`config.mk`:
```
export PLATFORM = ihp-sg13g2
export DESIGN_NAME = i_decode
export DESIGN_NICKNAME = d
export VERILOG_FILES = /design/src/rtl/i_decode.sv
export SDC_FILE = /design/constraint.sdc
export NUM_CORES = 2
export LEC_CHECK = 0
export BUFFER_PORTS_ARGS = -buffer_cell sg13g2_buf_2
export CORE_MARGIN = 25
export CORE_UTILIZATION = 56
export DETAILED_ROUTE_END_ITERATION = 6
export PLACE_DENSITY_LB_ADDON = 0.08
export SYNTH_ARGS = -nofsm -noshare
export SYNTH_HDL_FRONTEND = slang
export SYNTH_SLANG_ARGS = --single-unit
export TNS_END_PERCENT = 1
```
`constraint.sdc`:
```
create_clock -name clk -period 1.4 [get_ports clk]
set_input_delay 0.28 -clock clk [delete_from_list [all_inputs] [get_ports clk]]
set_output_delay 0.28 -clock clk [all_outputs]
set_load 0.01 [all_outputs]
```
`src/rtl/i_decode.sv`:
```
// i_decode: MIPS-style instruction decode stage with a single ID/EX pipeline register.
// Contents: a 32-entry register file written back from MEM/WB, the main control
// decoder and a 16->32 sign extender. Every output is registered.
// Optional feature macro: WB_BYPASS_EN. When it is defined, a write-back to rs/rt on
// the same edge is forwarded into ID_EX_readdat1/2. r0 is never forwarded.
module i_decode #(
  parameter int unsigned DATA_W = 32,
  parameter int unsigned REG_AW = 5
) (
  input  logic              clk,
  input  logic              reset,
  input  logic [31:0]       IF_ID_instr,
  input  logic [DATA_W-1:0] IF_ID_npc,
  input  logic              EX_MEM_PCsrc,
  input  logic              MEM_WB_regwrite,
  input  logic [REG_AW-1:0] MEM_WB_writereg,
  input  logic [DATA_W-1:0] WB_writedata,
  output logic [1:0]        ID_EX_wb,
  output logic [2:0]        ID_EX_m,
  output logic [3:0]        ID_EX_ex,
  output logic [DATA_W-1:0] ID_EX_npc,
  output logic [DATA_W-1:0] ID_EX_readdat1,
  output logic [DATA_W-1:0] ID_EX_readdat2,
  output logic [DATA_W-1:0] ID_EX_signext,
  output logic [REG_AW-1:0] ID_EX_rt,
  output logic [REG_AW-1:0] ID_EX_rd
);

  localparam int unsigned RF_DEPTH = 2 ** REG_AW;

  localparam logic [5:0] OP_RTYPE = 6'h00;
  localparam logic [5:0] OP_LW    = 6'h23;
  localparam logic [5:0] OP_SW    = 6'h2B;
  localparam logic [5:0] OP_BEQ   = 6'h04;

  logic [DATA_W-1:0] rf_q [RF_DEPTH];

  logic [5:0]        opcode_c;
  logic [REG_AW-1:0] rs_c;
  logic [REG_AW-1:0] rt_c;
  logic [REG_AW-1:0] rd_c;
  logic [DATA_W-1:0] signext_c;
  logic [DATA_W-1:0] rd1_c;
  logic [DATA_W-1:0] rd2_c;
  logic [1:0]        wb_c;
  logic [2:0]        m_c;
  logic [3:0]        ex_c;
  logic              wb_en_c;

  assign opcode_c  = IF_ID_instr[31:26];
  assign rs_c      = REG_AW'(IF_ID_instr[25:21]);
  assign rt_c      = REG_AW'(IF_ID_instr[20:16]);
  assign rd_c      = REG_AW'(IF_ID_instr[15:11]);
  assign signext_c = {{(DATA_W-16){IF_ID_instr[15]}}, IF_ID_instr[15:0]};
  assign wb_en_c   = MEM_WB_regwrite && (MEM_WB_writereg != '0);

  // Register file: synchronous clear, write-back ignores r0
  always_ff @(posedge clk) begin
    if (reset) begin
      for (int unsigned i = 0; i < RF_DEPTH; i++) begin
        rf_q[i] <= '0;
      end
    end else if (wb_en_c) begin
      rf_q[MEM_WB_writereg] <= WB_writedata;
    end
  end

  // Operand read; r0 is forced to zero, optional same-edge write-through
  always_comb begin
    rd1_c = (rs_c == '0) ? '0 : rf_q[rs_c];
    rd2_c = (rt_c == '0) ? '0 : rf_q[rt_c];
`ifdef WB_BYPASS_EN
    if (wb_en_c && (MEM_WB_writereg == rs_c)) rd1_c = WB_writedata;
    if (wb_en_c && (MEM_WB_writereg == rt_c)) rd2_c = WB_writedata;
`else
`endif
  end

  // Main control decode; a taken branch in MEM squashes this slot into a bubble
  always_comb begin
    wb_c = 2'b00;
    m_c  = 3'b000;
    ex_c = 4'b0000;
    if (!EX_MEM_PCsrc) begin
      unique case (opcode_c)
        OP_RTYPE: begin wb_c = 2'b10; m_c = 3'b000; ex_c = 4'b1100; end
        OP_LW:    begin wb_c = 2'b11; m_c = 3'b010; ex_c = 4'b0001; end
        OP_SW:    begin wb_c = 2'b00; m_c = 3'b001; ex_c = 4'b0001; end
        OP_BEQ:   begin wb_c = 2'b00; m_c = 3'b100; ex_c = 4'b0010; end
        default:  begin wb_c = 2'b00; m_c = 3'b000; ex_c = 4'b0000; end
      endcase
    end
  end

  // ID/EX pipeline register, updated every cycle
  always_ff @(posedge clk) begin
    if (reset) begin
      ID_EX_wb       <= '0;
      ID_EX_m        <= '0;
      ID_EX_ex       <= '0;
      ID_EX_npc      <= '0;
      ID_EX_readdat1 <= '0;
      ID_EX_readdat2 <= '0;
      ID_EX_signext  <= '0;
      ID_EX_rt       <= '0;
      ID_EX_rd       <= '0;
    end else begin
      ID_EX_wb       <= wb_c;
      ID_EX_m        <= m_c;
      ID_EX_ex       <= ex_c;
      ID_EX_npc      <= IF_ID_npc;
      ID_EX_readdat1 <= rd1_c;
      ID_EX_readdat2 <= rd2_c;
      ID_EX_signext  <= signext_c;
      ID_EX_rt       <= rt_c;
      ID_EX_rd       <= rd_c;
    end
  end

endmodule
```
Word level (Yosys, flattened, before mapping)
Memory sizes are Yosys's and may differ from the RTL's. A register that Yosys moved wholly into a read port is not among the register bits.
Index checks and enable logic that the tools add are counted.

storage, ports and cells
  bits in registers = 67
  bits in latches = 0
  memory bits (writable) = 1,024
  memory bits (read-only) = 0
  word-level logic and storage cells = 32
  memories = 1

memory list
  name  depth  bits a word  rd ports  clocked after memory_dff  write ports  RTL line  text
  rf_q  32     32           2         2                         32           36        logic [DATA_W-1:0] rf_q [RF_DEPTH];

operators by class
  $add $sub $neg = 0
  $mul = 0
  divide/modulo/power cells = 0
  magnitude comparators = 0
  equality and inequality tests = 3
  shift-type cells = 0
  multiplexer cells = 11
  bitwise gates (word level) = 0
  reduce and logical (&&, ||, !) cells = 10

operator list
  operator            count
  $mux 32             1
  $reduce_or 32->1    1
  $eq 6x6->1 const B  2
  $pmux 4 s3          1
  $logic_not 5->1     2
  $pmux 3 s3          1
  $reduce_or 2->1     4
  $eq 6x3->1 const B  1
  $logic_not 6->1     1
  $mux 1              6
  $mux 5              1
  $reduce_bool 5->1   1
  $pmux 2 s2          1
  $logic_and 1x1->1   1

Longest topological paths before layout
  depth in word-level cells = 7
  mapped depth = 10
  mapped depth without buffers = 6

Worst setup path after synthesis
Ideal clock, no wire load.

  kind = in2reg
  start = in IF_ID_instr[23]
  end = reg ID_EX_readdat1[12], read port of rf_q
  setup time = 0.122 ns
  arrival time = 1.167 ns
  data required time = 1.278 ns
  slack = 0.111 ns
  stages on the path = 7
  path through = buf_2 > buf_8 > buf_2 > mux4_1 > mux2_1 > a22oi_1 > nand2_1

between the ends
  cells in the longest elaborated chain, start to end = 2

RTL lines
  item                       RTL line  text
  start, declared            12        input logic [31:0] IF_ID_instr,
  $logic_not 5->1            70        rd1_c = (rs_c == '0) ? '0 : rf_q[rs_c];
  $reduce_or 2->1 (no line)  --
  end, declared              22        output logic [DATA_W-1:0] ID_EX_readdat1,

Parallel ways exist; a longest one is shown, timed or not.
A chain may end at the register's enable or synchronous reset.

Final worst setup path
  start = in IF_ID_instr[21]
  end = reg ID_EX_readdat1[12], read port of rf_q

Same word-level chain as after synthesis.

==> impl_metrics.json <==
{
  "postRouteAntennaNets": 0,
  "initial_core_util_pct": 56.6,
  "startpoint_type": "input port",
  "synthCells": 6091,
  "area_delta_synth_final_pct": 25.5,
  "finalNetCount": 8357,
  "cts_num_sinks": 1117,
  "post_synthesis_instance_area_um2": 115000,
  "skew_ns": 0.0168,
  "postRouteWirelength_mm": 299,
  "worst_pin_slew_ns": 0.454,
  "via_count": 52000,
  "synth.top_cells.by_count": "sg13g2_nand2_1, sg13g2_dfrbpq_1, sg13g2_o21ai_1",
  "synth.avg_cell_area_um2": 18.9,
  "timing_max_transition_violations_final": 0,
  "synth_top_area_cell": "sg13g2_dfrbpq_1",
  "grt_max_degree": 17,
  "track_usage_pct": 14.8,
  "gp_routability_congestion": 0.546,
  "post_route_cells_drive_above_1_share_pct": 15.3,
  "post-cts-setup-buffer-count": 0,
  "detailed_placer_s_ending_hpwl_mm": 231,
  "power.ir.vdd_worst_mv": 32.8,
  "hold_violations": 0,
  "worstPathMaxFanout": 8,
  "fin_crit_sh_pct": 102,
  "min_from": "WB_writedata[0]",
  "leakage_nw": 4870,
  "die_footprint_um2": 254000,
  "maxCapViolations": 0,
  "initialDrtViolationCount": 3705,
  "grt_antenna_before_repair": 6,
  "synth-seq-cells": 1117,
  "clkSlewWorstSetupHoldPaths_ns": 0.02,
  "drtPass1Iterations": 5,
  "tritoncts_clock_tree": "done",
  "end_of_the_worst_hold_path": "rf_q[24][0]$_SDFFCE_PN0P_",
  "portBuffers": 251,
  "yosys-top-cells-area": "sg13g2_dfrbpq_1, sg13g2_mux4_1, sg13g2_nand2_1",
  "timing.critical_path.required_ns": 1.71,
  "violations": "max-fanout violations, negative setup slack",
  "status": "complete, but fails checks",
  "fmax_mhz": 704,
  "die_height_um": 504,
  "n_tap_cell": 0,
  "worstHoldPathType": "in -> reg",
  "post-route-drc-count": 0,
  "chipWidth_um": 504,
  "r2r_slack_ns": 0.20,
  "fin_tns_setup_ns": -0.0241,
  "synthDistinctLibCells": 36,
  "powerDensity_nw_per_um2": 558,
  "regToRegEndpoint": "ID_EX_readdat2[30]$_SDFF_PP0_",
  "worstSkewPairLatency_ns": 0.43,
  "vias_per_cell": 6.29,
  "grt_setup_unrepaired": "false",
  "grt_remaining_overflow": 0,
  "synth-seq-area-share_pct": 47.5,
  "grt_first_pass_wirelength_mm": 426,
  "min_path_cells": 3,
  "finalCriticalPeriod_ns": 1.42,
  "filler_cells_inserted": 8847,
  "wl_per_cell_um": 36.2,
  "clockBufferDepth": 4,
  "ys.warnings.count": 1,
  "core_um2": 204000,
  "setup.worst_path.class": "in -> reg",
  "io_pins": 252,
  "first_global_vias": 50900,
  "synth_most_common_cell": "sg13g2_nand2_1",
  "slew_headroom_pct": 81.9,
  "critical_path.endpoint_type": "flip-flop",
  "timing.rr.start": "rf_q[19][30]$_SDFFCE_PN0P_",
  "yosys.area.top_type_share_pct": 47.5,
  "worst-r2r-cell-count": 7,
  "worstPathArrival_ns": 1.73,
  "drv_fanout": 1,
  "htree_num_levels": 5,
  "rows": 119,
  "finalSetupViolations": 2,
  "setup_ws_ns": -0.0213,
  "ys.flop_type": "sg13g2_dfrbpq_1",
  "root_driver": "sg13g2_buf_16",
  "fin_total_pwr_mw": 80.8,
  "cts_made_buffers": 189
}
==> how the worst max path moves through the flow <==
| stage | startpoint | endpoint | cells past startpoint |
|---|---|---|---|
| 2_1_floorplan | IF_ID_instr[23] | ID_EX_readdat1[12]$_SDFF_PP0_ | 7 |
| 3_3_place_gp | IF_ID_instr[23] | ID_EX_readdat1[6]$_SDFF_PP0_ | 8 |
| 3_5_place_dp | IF_ID_instr[21] | ID_EX_readdat1[7]$_SDFF_PP0_ | 9 |
| 4_1_cts | IF_ID_instr[21] | ID_EX_readdat1[7]$_SDFF_PP0_ | 9 |
| 5_1_grt | IF_ID_instr[21] | ID_EX_readdat1[6]$_SDFF_PP0_ | 10 |
| 6_report | IF_ID_instr[21] | ID_EX_readdat1[12]$_SDFF_PP0_ | 9 |
==> metal layers <==
layer / track usage (%) / vias up / routed length (um)
Metal5: 0.0961 / - / 747
Metal4: 0.621 / 41 / 14800
Metal3: 25.1 / 1882 / 139000
Metal2: 34.4 / 24300 / 145000
Metal1: - / 25700 / -
==> power by group <==
group	internal (mW)	switching (mW)
Combinational	2.84	2.66
Clock	20.9	10.5
Sequential	43.6	0.167
==> placed cells by master, fill, tap and decap left out, drive strengths merged, types with 22 or more instances in the layout <==
master and instances:
nor2b 85, dfrbpq 1117, a22oi 138, nor3 54
mux2 236, a221oi 40, buf 1698, dlygate4sd3 68
inv 22, o21ai 1040, tiehi 1117, nand2 2065
nor2 67, mux4 443
==> registers in the layout, summed over array words and instances (netlist names) <==
register	cells
ID_EX_wb	2
ID_EX_npc	32
ID_EX_ex	3
ID_EX_rt	5
ID_EX_signext	16
ID_EX_readdat2	32
ID_EX_readdat1	32
ID_EX_m	3
rf_q	992
==> final cells by class <==
| cell class | instances | area, um^2 | area share (%) |
|---|---|---|---|
| Sequential cell | 1117 | 54700 | 37.8 |
| Multi-Input combinational cell | 4241 | 50500 | 34.9 |
| Timing Repair Buffer | 1564 | 22100 | 15.3 |
| Clock buffer | 202 | 9140 | 6.32 |
| Tie cell | 1117 | 8110 | 5.60 |
| Inverter | 22 | 127 | 0.0878 |
| Antenna cell | 1 | 5.44 | 0.00376 |
==> metrics by stage <==
step | worst slack [ns] | hold WS [ns] | std cells | area [um^2] | util (%)
6_report | -0.0213 | 0.0865 | 8264 | 145000 | 71.0
5_1_grt | 0.0205 | 0.00582 | 8264 | 145000 | 71.0
4_1_cts | 0.0264 | 0.000409 | 8262 | 145000 | 71.0
3_5_place_dp | -0.614 | 0.298 | 7993 | 134000 | 65.9
3_3_place_gp | -0.402 | 0.291 | 7988 | 134000 | 65.9
2_1_floorplan | 0.111 | 0.281 | 7207 | 123000 | -
==> logic make-up after synthesis <==
group	count (synthesis)	share of synthesized area [%]
AND/OR/NAND/NOR	2332	15.3
AO/OA/AOI/OAI	1230	10.1
flip-flops	1117	47.5
buffers and inverters	732	8.77
multiplexers	679	18.4
other	1	0.00630
==> critical path: stages <==
cell            delay [ns]
sg13g2_buf_2          0.16
sg13g2_buf_8          0.13
sg13g2_buf_2          0.19
sg13g2_buf_2          0.21
sg13g2_mux4_1         0.26
sg13g2_mux2_1         0.17
sg13g2_a22oi_1        0.11
sg13g2_nand2_1        0.10
sg13g2_buf_4          0.11
==> what timing repair did <==
action	4_1_cts	5_1_grt
gates resized for setup	1	2
endpoints found under the setup margin	5	4
hold endpoints to repair	74	1
hold buffers	67	1
pin swaps	0	0
No activity file was read; power rests on OpenSTA's default activity.
